### config.mk
export PLATFORM = asap7
export DESIGN_NAME = hex_dec_display
export DESIGN_NICKNAME = d
export VERILOG_FILES = /design/src/rtl/hex_dec_display.sv
export SDC_FILE = /design/constraint.sdc
export NUM_CORES = 1
export LEC_CHECK = 0
export BUFFER_PORTS_ARGS = -buffer_cell BUFx4_ASAP7_75t_R
export CORE_ASPECT_RATIO = 0.7
export CORE_MARGIN = 1
export CORE_UTILIZATION = 37
export CORNER = BC
export DETAILED_ROUTE_END_ITERATION = 10
export GPL_ROUTABILITY_DRIVEN = 0
export GPL_TIMING_DRIVEN = 0
export PLACE_DENSITY = 0.65
export SLEW_MARGIN = 25
export SYNTH_ARGS = -nofsm -noshare
export SYNTH_HDL_FRONTEND = slang
export SYNTH_SLANG_ARGS = --single-unit
### constraint.sdc
# times in ps, capacitances in fF
create_clock -name clk -period 240 [get_ports clk]
set_input_delay 24 -clock clk [delete_from_list [all_inputs] [get_ports clk]]
set_output_delay 24 -clock clk [all_outputs]
set_load 2 [all_outputs]
### src/rtl/hex_dec_display.sv
// Byte display driver: hex or leading-zero-suppressed decimal on a 4-digit
// multiplexed common-anode seven-segment display, fed by a double-dabble converter.
module hex_dec_display #(
    parameter int unsigned SCAN_DIV = 1024
) (
    input  logic       clk,
    input  logic       rst,
    input  logic [7:0] d_in,
    input  logic       dec_mode,
    output logic [3:0] an,
    output logic [6:0] seg,
    output logic       dp,
    output logic       busy
);

    localparam logic [1:0] S_IDLE = 2'd0;
    localparam logic [1:0] S_CONV = 2'd1;
    localparam logic [1:0] S_DONE = 2'd2;

    logic [1:0]  state_q, state_d;
    logic [7:0]  src_q, src_d;
    logic [7:0]  cap_q, cap_d;
    logic [11:0] work_q, work_d;
    logic [2:0]  iter_q, iter_d;
    logic [7:0]  shown_q, shown_d;
    logic [11:0] bcd_q, bcd_d;
    logic [15:0] div_q, div_d;
    logic [1:0]  idx_q, idx_d;
    logic [3:0]  an_q, an_d;
    logic [6:0]  seg_q, seg_d;
    logic        dp_q, dp_d;

    logic [11:0] adj;
    logic [3:0]  nib;
    logic        blank;

    function automatic logic [3:0] fix3(input logic [3:0] n);
        return (n >= 4'd5) ? n + 4'd3 : n;
    endfunction

    function automatic logic [6:0] glyph(input logic [3:0] n);
        logic [6:0] g;
        case (n)
            4'h0: g = 7'b1000000;
            4'h1: g = 7'b1111001;
            4'h2: g = 7'b0100100;
            4'h3: g = 7'b0110000;
            4'h4: g = 7'b0011001;
            4'h5: g = 7'b0010010;
            4'h6: g = 7'b0000010;
            4'h7: g = 7'b1111000;
            4'h8: g = 7'b0000000;
            4'h9: g = 7'b0010000;
            4'hA: g = 7'b0001000;
            4'hB: g = 7'b0000011;
            4'hC: g = 7'b1000110;
            4'hD: g = 7'b0100001;
            4'hE: g = 7'b0000110;
            default: g = 7'b0001110;
        endcase
        return g;
    endfunction

    // src shifts away during conversion, so cap holds the byte to commit
    always_comb begin
        state_d = state_q;
        src_d   = src_q;
        cap_d   = cap_q;
        work_d  = work_q;
        iter_d  = iter_q;
        shown_d = shown_q;
        bcd_d   = bcd_q;
        adj     = {fix3(work_q[11:8]), fix3(work_q[7:4]), fix3(work_q[3:0])};
        case (state_q)
            S_IDLE: begin
                if (d_in != shown_q) begin
                    src_d   = d_in;
                    cap_d   = d_in;
                    work_d  = '0;
                    iter_d  = '0;
                    state_d = S_CONV;
                end
            end
            S_CONV: begin
                {work_d, src_d} = {adj, src_q} << 1;
                iter_d = iter_q + 3'd1;
                if (iter_q == 3'd7) state_d = S_DONE;
            end
            S_DONE: begin
                shown_d = cap_q;
                bcd_d   = work_q;
                state_d = S_IDLE;
            end
            default: state_d = S_IDLE;
        endcase
    end

    always_comb begin
        div_d = div_q + 16'd1;
        idx_d = idx_q;
        if (div_q == 16'(SCAN_DIV - 1)) begin
            div_d = '0;
            idx_d = idx_q + 2'd1;
        end
    end

    always_comb begin
        nib   = '0;
        blank = 1'b1;
        case (idx_q)
            2'd2: begin
                nib   = bcd_q[11:8];
                blank = !dec_mode || (bcd_q[11:8] == 4'd0);
            end
            2'd1: begin
                nib   = dec_mode ? bcd_q[7:4] : shown_q[7:4];
                blank = dec_mode && (bcd_q[11:4] == 8'd0);
            end
            2'd0: begin
                nib   = dec_mode ? bcd_q[3:0] : shown_q[3:0];
                blank = 1'b0;
            end
            default: begin
                nib   = '0;
                blank = 1'b1;
            end
        endcase
        seg_d = blank ? 7'h7F : glyph(nib);
        an_d  = ~(4'b0001 << idx_q);
        dp_d  = !(!dec_mode && (idx_q == 2'd0));
    end

    always_ff @(posedge clk or posedge rst) begin
        if (rst) begin
            state_q <= S_IDLE;
            src_q   <= '0;
            cap_q   <= '0;
            work_q  <= '0;
            iter_q  <= '0;
            shown_q <= '0;
            bcd_q   <= '0;
            div_q   <= '0;
            idx_q   <= '0;
            an_q    <= '1;
            seg_q   <= '1;
            dp_q    <= 1'b1;
        end else begin
            state_q <= state_d;
            src_q   <= src_d;
            cap_q   <= cap_d;
            work_q  <= work_d;
            iter_q  <= iter_d;
            shown_q <= shown_d;
            bcd_q   <= bcd_d;
            div_q   <= div_d;
            idx_q   <= idx_d;
            an_q    <= an_d;
            seg_q   <= seg_d;
            dp_q    <= dp_d;
        end
    end

    assign an   = an_q;
    assign seg  = seg_q;
    assign dp   = dp_q;
    assign busy = (state_q != S_IDLE);

endmodule

==> results of run 1 <==
## layer usage
metal  share of wire [%]  vias to the layer above  wire [um]
M1                     -                     1540          -
M2                    43                     2351        494
M3                    47                      208        541
M4                   8.2                       22         95
M5                   1.9                        0         22
M6                     0                        0          0
M7                     0                        -          0
## cell usage after synthesis (all sizes together), types with 3 or more instances
| cell type | count | area, um2 |
|---|---|---|
| AO211 | 3 | 0.700 |
| AO221 | 3 | 0.437 |
| AND4 | 5 | 0.510 |
| AO21 | 16 | 1.40 |
| AND2 | 15 | 1.31 |
| OA21 | 30 | 3.06 |
| AO32 | 5 | 0.583 |
| BUF | 19 | 1.39 |
| OAI21 | 11 | 1.28 |
| AND3 | 23 | 2.01 |
| DFFASRHQN | 83 | 31.5 |
| OR4 | 7 | 0.714 |
| XOR2 | 10 | 1.60 |
| NAND2 | 36 | 3.15 |
| XNOR2 | 14 | 2.25 |
| OAI22 | 4 | 0.583 |
| OR2 | 5 | 0.437 |
| OA211 | 7 | 0.816 |
| OR3 | 13 | 1.14 |
| OR5 | 3 | 0.350 |
| INV | 43 | 1.88 |
| AOI21 | 14 | 1.63 |
| AOI211 | 4 | 0.700 |
| NOR2 | 14 | 1.22 |
## through the flow
step	cells	power, mW	util, %
3_5_place_dp	578	1.89	43.2
5_1_grt	620	2.36	46.1
4_1_cts	612	2.29	45.4
6_report	620	2.29	46.1
2_1_floorplan	477	1.74	-
3_3_place_gp	578	1.88	43.2
## power breakdown
part           internal (mW)  switching [mW]  leakage, nW
combinational          0.550           0.496         26.4
clock                  0.198           0.172         1.58
sequential             0.720           0.151         9.39
total                   1.47           0.819         37.3
## state kept, by name, summed over array words and instances (netlist names), 2 cells and up
register,count
work_q,12
seg,7
div_q,16
bcd_q,12
state_q,2
shown_q,8
iter_q,3
cap_q,8
idx_q,2
src_q,8
an,4
## how the worst max path moves through the flow
stage          depth (start not counted)       start          to
6_report                               7  shown_q[0]  work_q[11]
5_1_grt                                7  shown_q[0]  work_q[11]
2_1_floorplan                          6    div_q[0]   div_q[15]
3_3_place_gp                           6    div_q[0]   div_q[15]
4_1_cts                                7  shown_q[0]  work_q[11]
3_5_place_dp                           6    div_q[0]   div_q[15]
## critical path: cells and delay by family, from the launching register on
family,cells,cell delay (ps)
simple gates,3,76
flops,1,51
compound gates,2,34
xor+xnor,1,29
buf+inv,1,27
## cell families after synthesis
family,Yosys count,share of synthesized area (%)
flops,83,50.9
other cells,1,0.0708
compound gates,102,19.4
buf+inv,62,5.29
fa+ha+maj,1,0.212
simple gates,122,17.8
xor+xnor,24,6.23
## timing repair
item                                   in CTS  in global routing
hold buffers                                8                  2
cloned                                      0                  0
resized for setup                           3                  0
pin swaps                                   4                  3
endpoints found under the hold margin      10                 15
setup buffers                              10                  4
setup endpoints to repair                  30                 13
## layout make-up
cell class              count  area [um2]  share of cell area, %
flip-flops and latches     83        31.5                   42.1
multi-input cells         249        27.1                   36.3
clock buffers              16        1.95                   2.61
plain buffers              19        1.41                   1.89
tie cells                  83        3.63                   4.85
repair buffers             49        5.00                   6.69
inverters                  43        1.91                   2.55
well taps                  78        2.27                   3.04
==> metrics.md, run 1 <==
| Metric | Value |
|---|---|
| Status | complete, no violations |
| Drt first pass iters | 3 |
| Post-synth ARST share | 100% |
| Reg clk slew, reported paths | about 18 ps |
| Worst-path cell chain | XNOR2x2, OR4x1, OR5x1, OAI21x1, BUFx3, NOR2x1, OAI21x1 |
| Share of cells above drive strength 1 | between 30% and 40% |
| Largest net degree at the start of global routing | 84 |
| I/O Pins | 24 |
| Crit-path max FO | 10 |
| 1st-iter DRT viols | 81 |
| Post-synth top flop | DFFASRHQNx1 |
| Skew final | 3.44 ps |
| CTS tree | done |
| Syn avg cell area | ~0.16 um2 |
| Leakage | 37.3 nW |
| Worst r2r src | shown_q[0] |
| M4 Use GR | 2.23% |
| Cells after Synth | a little under 400 |
| Final worst-path cycle share | a little under 100% |
| Fin worst setup slack | a little under 4 ps |
| Port bufs | 23 |
| Hold WS | ~5.2 ps |
| Fmax | 4230 MHz |
| Final wirelength | 1150 um |
| Pwr/cell area | 30600 mW/mm2 |
| Row count | 39 |
| Die Ht | roughly 13 um |
| RSZ-0062 raised after global routing | yes |
| Worst-Margin Slew | between 70 and 80 ps |
| Slew margin rel. | 76.7% |
| Post-layout net count | 548 |
| DPL Wire Length | 825 um |
| Vias in the first global route | 3671 |
| CP arrival | 269 ps |
| Final Hold Viols | 0 |
| R2r worst-path depth | 7 |
| Max cap viols | 0 |
| HP Class | in2async |
| Die W | 17.4 um |
| CTS Buffer Depth | 2 |
| H-tree depth | 3 |
| Setup crit start kind | flop |
| Cell variety after synth | 31 |
| Routed Antenna Nets | 0 |
| Area grow syn2layout | 21.1% |
| M3 Resource Use GR | 11.7% |
| R2R Setup Slk | 4 ps |
| R2R Path End | work_q[11] |
| M2 usage | 16.0% |
| DR vias/cell | about 6.6 |
| Core area | 162 um2 |
| Residual DRC | 0 |
| Vias | 4121 |
| Synth warn | 1 |
| Cell area after layout | 74.8 um2 |
| Setup WS pre-CTS | -26.4 ps |
| # setup viols final | 0 |
| Crit path top cell by count | OAI21x1 |
| Setup TNS Final | 0 ps |
| Final Max Tran Viols | 0 |
| Highest-count cells in the layout ignoring fill and taps | DFFASRHQNx1, TIEHIx1, INVx1 |
| Worst-Skew Late Latency | between 40 and 50 ps |
| CP Data Required Time | 273 ps |
| WL per Instance | approximately 1.9 um |
| Seq/Total Area, Yosys | a little over 50% |
| Worst setup EP type | flop |
| Fillers | 805 |
| Die footprint | 223 um2 |
| Ant. Diodes | 0 |
| Initial Util | a little under two fifths |
| Max VDD drop | 9.07 mV |
| #FFs+latches synth | 83 |
| First-pass GRT wire length | 1830 um |
| Grt peak-use layer | M2 |
| Crit Path Category | reg2reg |
| CTS root buffer | BUFx4 |
| Tmin final | roughly 240 ps |
| Tot GR Track Use | around 6.4% |
| Cell area after synthesis | 61.8 um2 |
| Slowest cell on crit path | DFFASRHQNx1 |
| CTS Sinks | 83 |
| Max incr delay on CP | 51 ps |
| Grt ovf | 0 |
| Cts bufs inserted | 9 |
| Area post-placement | about 70 um2 |
(Power assumes the default switching activity.)
==> run 2: changes to the inputs <==
--- a/config.mk
+++ b/config.mk
@@ -7,3 +7,2 @@
 export LEC_CHECK = 0
-export BUFFER_PORTS_ARGS = -buffer_cell BUFx4_ASAP7_75t_R
 export CORE_ASPECT_RATIO = 0.7
@@ -13,5 +12,6 @@
 export DETAILED_ROUTE_END_ITERATION = 10
+export DONT_BUFFER_PORTS = 1
 export GPL_ROUTABILITY_DRIVEN = 0
 export GPL_TIMING_DRIVEN = 0
-export PLACE_DENSITY = 0.65
+export PLACE_DENSITY = 0.63
 export SLEW_MARGIN = 25
--- a/constraint.sdc
+++ b/constraint.sdc
@@ -4,2 +4,2 @@
 set_output_delay 24 -clock clk [all_outputs]
-set_load 2 [all_outputs]
+set_load 10 [all_outputs]
==> metrics.md, run 2 (same netlist as run 1, synthesis figures left out) <==
| Metric | Value |
|---|---|
| Core area | 162 um2 (unchanged) |
| Fillers | 816 (+1.4%) |
| Slowest cell on crit path | DFFASRHQNx1 |
| Fin worst setup slack | -0.393 ps (-4.24 ps) |
| Crit-path max FO | 5 (-5) |
| H-tree depth | 3 (unchanged) |
| Pwr/cell area | 31900 mW/mm2 (+4.2%) |
| Top delay family on crit path | simple AND/OR/NAND/NOR gates |
| Ant. Diodes | 0 (unchanged) |
| Drt first pass iters | 4 (+1) |
| Max incr delay on CP | 46 ps (-5 ps) |
| Max VDD drop | 9.62 mV (+6.0%) |
| Initial Util | 38.1% (unchanged) |
| CTS tree | done |
| Crit Path Category | reg2reg |
| Final worst-path cycle share | 100% (+1.8 points) |
| Die Ht | 12.8 um (unchanged) |
| First-pass GRT wire length | 1870 um (+2.0%) |
| Max cap viols | 0 (unchanged) |
| Die footprint | 223 um2 (unchanged) |
| WL M2 | 501 um (+1.4%) |
| HP Class | in2async |
| Leakage | 35.9 nW (-3.8%) |
| Vias in the first global route | 3750 (+2.2%) |
| Tot GR Track Use | 6.52% (+0.088 points) |
| CP arrival | 277 ps (+8 ps) |
| Routed Antenna Nets | 0 (unchanged) |
| Vias | 4219 (+2.4%) |
| Cell area after layout | 73.6 um2 (-1.6%) |
| Top Layer Used | M5 |
| Die W | 17.4 um (unchanged) |
| DR WL M3 | 552 um (+2.0%) |
| Final wirelength | 1190 um (+2.9%) |
| Area post-placement | 67.7 um2 (-3.4%) |
| Row count | 39 (unchanged) |
| Area grow syn2layout | 19.1% |
| Status | complete, but fails checks |
| Skew final | 3.54 ps (+0.103 ps) |
| # setup viols final | 1 (+1) |
| CP Data Required Time | 276 ps (+4 ps) |
| DR vias/cell | 6.89 (+3.7%) |
| Worst-Skew Late Latency | 49 ps (about the same) |
| Reg clk slew, reported paths | 19 ps (about the same) |
| CTS Buffer Depth | 2 (unchanged) |
| Max FFs per register | 16 (unchanged) |
| Worst r2r src | div_q[3] |
| DPL Wire Length | 820 um (-0.56%) |
| Worst setup EP type | flop |
| WP buf/inv | 0 (-1) |
| R2R Path End | div_q[15] |
| WL per Instance | 1.94 um (+4.2%) |
| Final Max Tran Viols | 0 (unchanged) |
| Crit path top cell by count | OR4x1 |
| Fmax | 4160 MHz (-1.8%) |
| Top Registers | div_q (16), bcd_q (12), work_q (12) |
| Highest-count cells in the layout ignoring fill and taps | DFFASRHQNx1, TIEHIx1, BUFx2, INVx1, NAND2x1 |
| Residual DRC | 0 (unchanged) |
| Final Hold Viols | 0 (unchanged) |
| Largest net degree at the start of global routing | 84 (unchanged) |
| CTS root buffer | BUFx4 |
| Worst-path cell chain | OR4x1, OR3x2, OR5x1, OR4x1, OR3x1, XOR2x2 |
| 1st-iter DRT viols | 105 (+30%) |
| Utilization after layout | 45.4% (-0.75 points) |
| R2R Setup Slk | -0.4 ps (-4 ps) |
| Cts bufs inserted | 9 (unchanged) |
| Top reg by flops | div_q |
| Worst-Margin Slew | 77.3 ps (+2.84 ps) |
| Tmin final | 240 ps (+4.24 ps) |
| RSZ-0062 raised after global routing | yes |
| Worst Setup SP | div_q[3] |
| R2r worst-path depth | 6 (-1) |
| Failing checks | negative setup slack |
| Share of cells above drive strength 1 | 31.5% (-0.83 points) |
| I/O Pins | 24 (unchanged) |
| Routed wl M4 | 106 um (+12%) |
| Post-layout net count | 540 (-1.5%) |
| Slew margin rel. | 75.8% (-0.89 points) |
| CTS Sinks | 83 (unchanged) |
| Grt ovf | 0 (unchanged) |
| Port bufs | 0 (-100%) |
| Setup crit start kind | flop |
## run 2: final cells by class
type | instances | area (um2) | area share, %
Sequential cell | 83 | 31.5 | 42.8
Tie cell | 83 | 3.63 | 4.93
Clock inverter | 3 | 0.233 | 0.317
Buffer | 19 | 1.50 | 2.04
Tap cell | 78 | 2.27 | 3.09
Multi-Input combinational cell | 249 | 27.1 | 36.9
Inverter | 43 | 1.92 | 2.62
Timing Repair Buffer | 41 | 3.83 | 5.21
Clock buffer | 13 | 1.57 | 2.14
## run 2: per-layer routing
layer | vias to the layer above | GRT usage (%)
M7 | - | 0
M6 | 0 | 0
M5 | 0 | 1.51
M4 | 32 | 1.92
M3 | 245 | 11.7
M2 | 2418 | 17.0
M1 | 1524 | -
## run 2: tightest hold or removal path, stage by stage
cell and delay (ps):
BUFx2 12, INVx3 4, BUFx2 13, BUFx16f 18
## run 2: how the worst max path moves through the flow
stage / slack, ps / cells past startpoint / endpoint
4_1_cts: -7 / 6 / div_q[15]
5_1_grt: -5 / 6 / div_q[15]
3_5_place_dp: -26 / 6 / div_q[15]
6_report: -0.4 / 6 / div_q[15]
2_1_floorplan: -15 / 6 / div_q[15]
3_3_place_gp: -24 / 6 / div_q[15]
## run 2: stage by stage
stage / setup slack, ps / hold slack (ps) / instances / total power [mW] / TNS (ps)
after global routing: -4.74 / 0.126 / 612 / 2.42 / -4.74
after detailed placement: -26.3 / 26.6 / 555 / 1.92 / -243
final: -0.393 / 0.954 / 612 / 2.34 / -0.393
after global placement: -24.2 / 26.4 / 555 / 1.90 / -180
after CTS: -6.98 / 0.633 / 599 / 2.32 / -6.98
after floorplan: -15.2 / 25.9 / 477 / 1.80 / -15.2
## run 2: report_power, final
part	leakage (nW)	internal [mW]	switching (mW)	total (mW)
Combinational	25.1	0.556	0.573	1.13
Sequential	9.39	0.719	0.148	0.867
Clock	1.42	0.167	0.181	0.349
## run 2: timing repair
action | CTS | global route
hold buffers | 18 | 4
pin swaps | 3 | 6
resized for setup | 6 | 1
setup buffers | 10 | 6
gates cloned | 0 | 1
setup endpoints to repair | 33 | 21
endpoints found under the hold margin | 16 | 41
==> run 3: changes to the inputs <==
CAP_MARGIN = 20   (was not set)
REMOVE_ABC_BUFFERS = 1   (was not set)
==> metrics.md, run 3 (same netlist as run 1, synthesis figures left out) <==
| Metric | Value |
|---|---|
| Hold Crit Endpoint | cap_q[3] |
| DR vias/cell | 6.84 (-0.78%) |
| Worst-Skew Late Latency | 49 ps (about the same) |
| WL per Instance | 1.86 um (-4.3%) |
| Area grow syn2layout | 18.7% |
| Fmax | 4270 MHz (+2.5%) |
| Top reg by flops | div_q |
| Worst r2r src | div_q[2] |
| 1st-iter DRT viols | 98 (-6.7%) |
| Share of cells above drive strength 1 | 31.2% (-0.27 points) |
| Top Registers | div_q (16), bcd_q (12), work_q (12) |
| I/O Pins | 24 (unchanged) |
| CP Data Required Time | 277 ps (about the same) |
| # setup viols final | 0 (-1) |
| Cell area after layout | 73.3 um2 (-0.34%) |
| Die footprint | 223 um2 (unchanged) |
| Crit Path Category | reg2reg |
| Post-layout net count | 535 (-0.93%) |
| Max VDD drop | 9.69 mV (+0.77%) |
| Fillers | 810 (-0.74%) |
| Worst Hold Launch | d_in[3] |
| Worst-path cell chain | OR4x1, OR3x2, OR5x1, OR4x1, OR3x1, XOR2x2 |
| Hold Path Depth | 3 |
| Utilization after layout | 45.2% (-0.15 points) |
| HP Class | in2reg |
| Hold WS | 3.50 ps (+2.55 ps) |
| Ant. Diodes | 0 (unchanged) |
| Final Hold Viols | 0 (unchanged) |
| Vias in the first global route | 3606 (-3.8%) |
| Final Max Tran Viols | 0 (unchanged) |
| Grt ovf | 0 (unchanged) |
| RSZ-0062 raised after global routing | no |
| Drt first pass iters | 3 (-1) |
| Highest-count cells in the layout ignoring fill and taps | DFFASRHQNx1, TIEHIx1, INVx1 |
| CTS Buffer Depth | 2 (unchanged) |
| Cts bufs inserted | 9 (unchanged) |
| Storage cell area | 31.5 um2 (unchanged) |
| CTS root buffer | BUFx4 |
| Slowest cell on crit path | DFFASRHQNx1 |
| R2R Path End | div_q[15] |
| Routed Antenna Nets | 0 (unchanged) |
| Die W | 17.4 um (unchanged) |
| Residual DRC | 0 (unchanged) |
| Max FFs per register | 16 (unchanged) |
| Die Ht | 12.8 um (unchanged) |
| Max cap viols | 0 (unchanged) |
| Pwr/cell area | 30900 mW/mm2 (-3.0%) |
| Skew final | 3.69 ps (+0.142 ps) |
| CTS tree | done |
| Setup WS pre-CTS | -70.1 ps (-43.8 ps) |
| Largest net degree at the start of global routing | 43 (-49%) |
| Tot GR Track Use | 6.25% (-0.27 points) |
| R2R Setup Slk | 6 ps (+6 ps) |
| Row count | 39 (unchanged) |
| DPL Wire Length | 745 um (-9.1%) |
| Initial Util | 38.1% (unchanged) |
| Core area | 162 um2 (unchanged) |
| Port bufs | 0 (unchanged) |
| Status | complete, no violations |
| Area post-placement | 66.9 um2 (-1.1%) |
| CTS Sinks | 83 (unchanged) |
| Leakage | 35.8 nW (-0.50%) |
| Final worst-path cycle share | 97.7% (-2.5 points) |
| Vias | 4152 (-1.6%) |
| Multi-input gate area | 27.4 um2 (+0.91%) |
| Slew margin rel. | 65.2% (-11 points) |
| H-tree depth | 3 (unchanged) |
| First-pass GRT wire length | 1810 um (-3.0%) |
| R2r worst-path depth | 6 (unchanged) |
| Tmin final | 234 ps (-5.94 ps) |
| Fin worst setup slack | 5.54 ps (+5.94 ps) |
| Crit-path max FO | 4 (-1) |
| Max incr delay on CP | 47 ps (about the same) |
| Setup TNS Final | 0 ps (+0.393 ps) |
| Final wirelength | 1130 um (-5.1%) |
| Crit path top cell by count | OR4x1 |
| Setup crit start kind | flop |
| Worst setup EP type | flop |
| Worst-Margin Slew | 111 ps (+34.2 ps) |
| CP arrival | 271 ps (-6 ps) |
| Reg clk slew, reported paths | 20 ps (about the same) |
==> run 3: final cells by class <==
class / count / area share (%)
Clock buffer: 11 / 1.59
Multi-Input combinational cell: 250 / 37.3
Timing Repair Buffer: 54 / 6.86
Inverter: 43 / 2.62
Sequential cell: 83 / 42.9
Tap cell: 78 / 3.10
Tie cell: 83 / 4.95
Clock inverter: 5 / 0.616
==> run 3: how the worst max path moves through the flow <==
stage	start	to	slack (ps)	cells after the start
2_1_floorplan	shown_q[7]	src_q[7]	-30	6
5_1_grt	div_q[2]	div_q[15]	0.8	6
3_3_place_gp	rst	seg[3]	-77	1
6_report	div_q[2]	div_q[15]	6	6
4_1_cts	shown_q[0]	iter_q[1]	1	7
3_5_place_dp	shown_q[7]	src_q[7]	-70	6
==> run 3: through the flow <==
stage          power, mW  std cells
2_1_floorplan       1.77        458
4_1_cts             2.22        590
3_5_place_dp        1.88        538
6_report            2.27        607
3_3_place_gp        1.87        536
5_1_grt             2.34        607
==> run 3: worst max-delay path, delay by kind of cell, from the launching register on <==
kind	cells	cell delay (ps)
simple gates	5	149
flops	1	47
xor+xnor	1	26
==> run 3: metal layers <==
metal  share of wire (%)  vias to the layer above  wire length (um)  global-route usage [%]
M7                     0                        -                 0                       0
M6                     0                        0                 0                       0
M5                   1.8                        0                20                    1.31
M4                   9.9                       24               112                    2.01
M3                    46                      209               518                    11.1
M2                    42                     2403               475                    16.4
M1                     -                     1516                 -                       -
==> run 3: where the power goes <==
part           internal, mW  switching (mW)  leakage (nW)
sequential            0.719           0.196          9.39
clock                 0.128           0.191          1.22
combinational         0.526           0.506          25.1
total                  1.37           0.893          35.8
==> run 3: timing repair <==
| item | 4_1_cts | 5_1_grt |
|---|---|---|
| endpoints found under the setup margin | 40 | 11 |
| hold buffers | 25 | 2 |
| endpoints found under the hold margin | 62 | 2 |
| resized for setup | 6 | 2 |
| pin swaps | 4 | 4 |
| gates cloned | 1 | 0 |
| setup buffers | 10 | 15 |
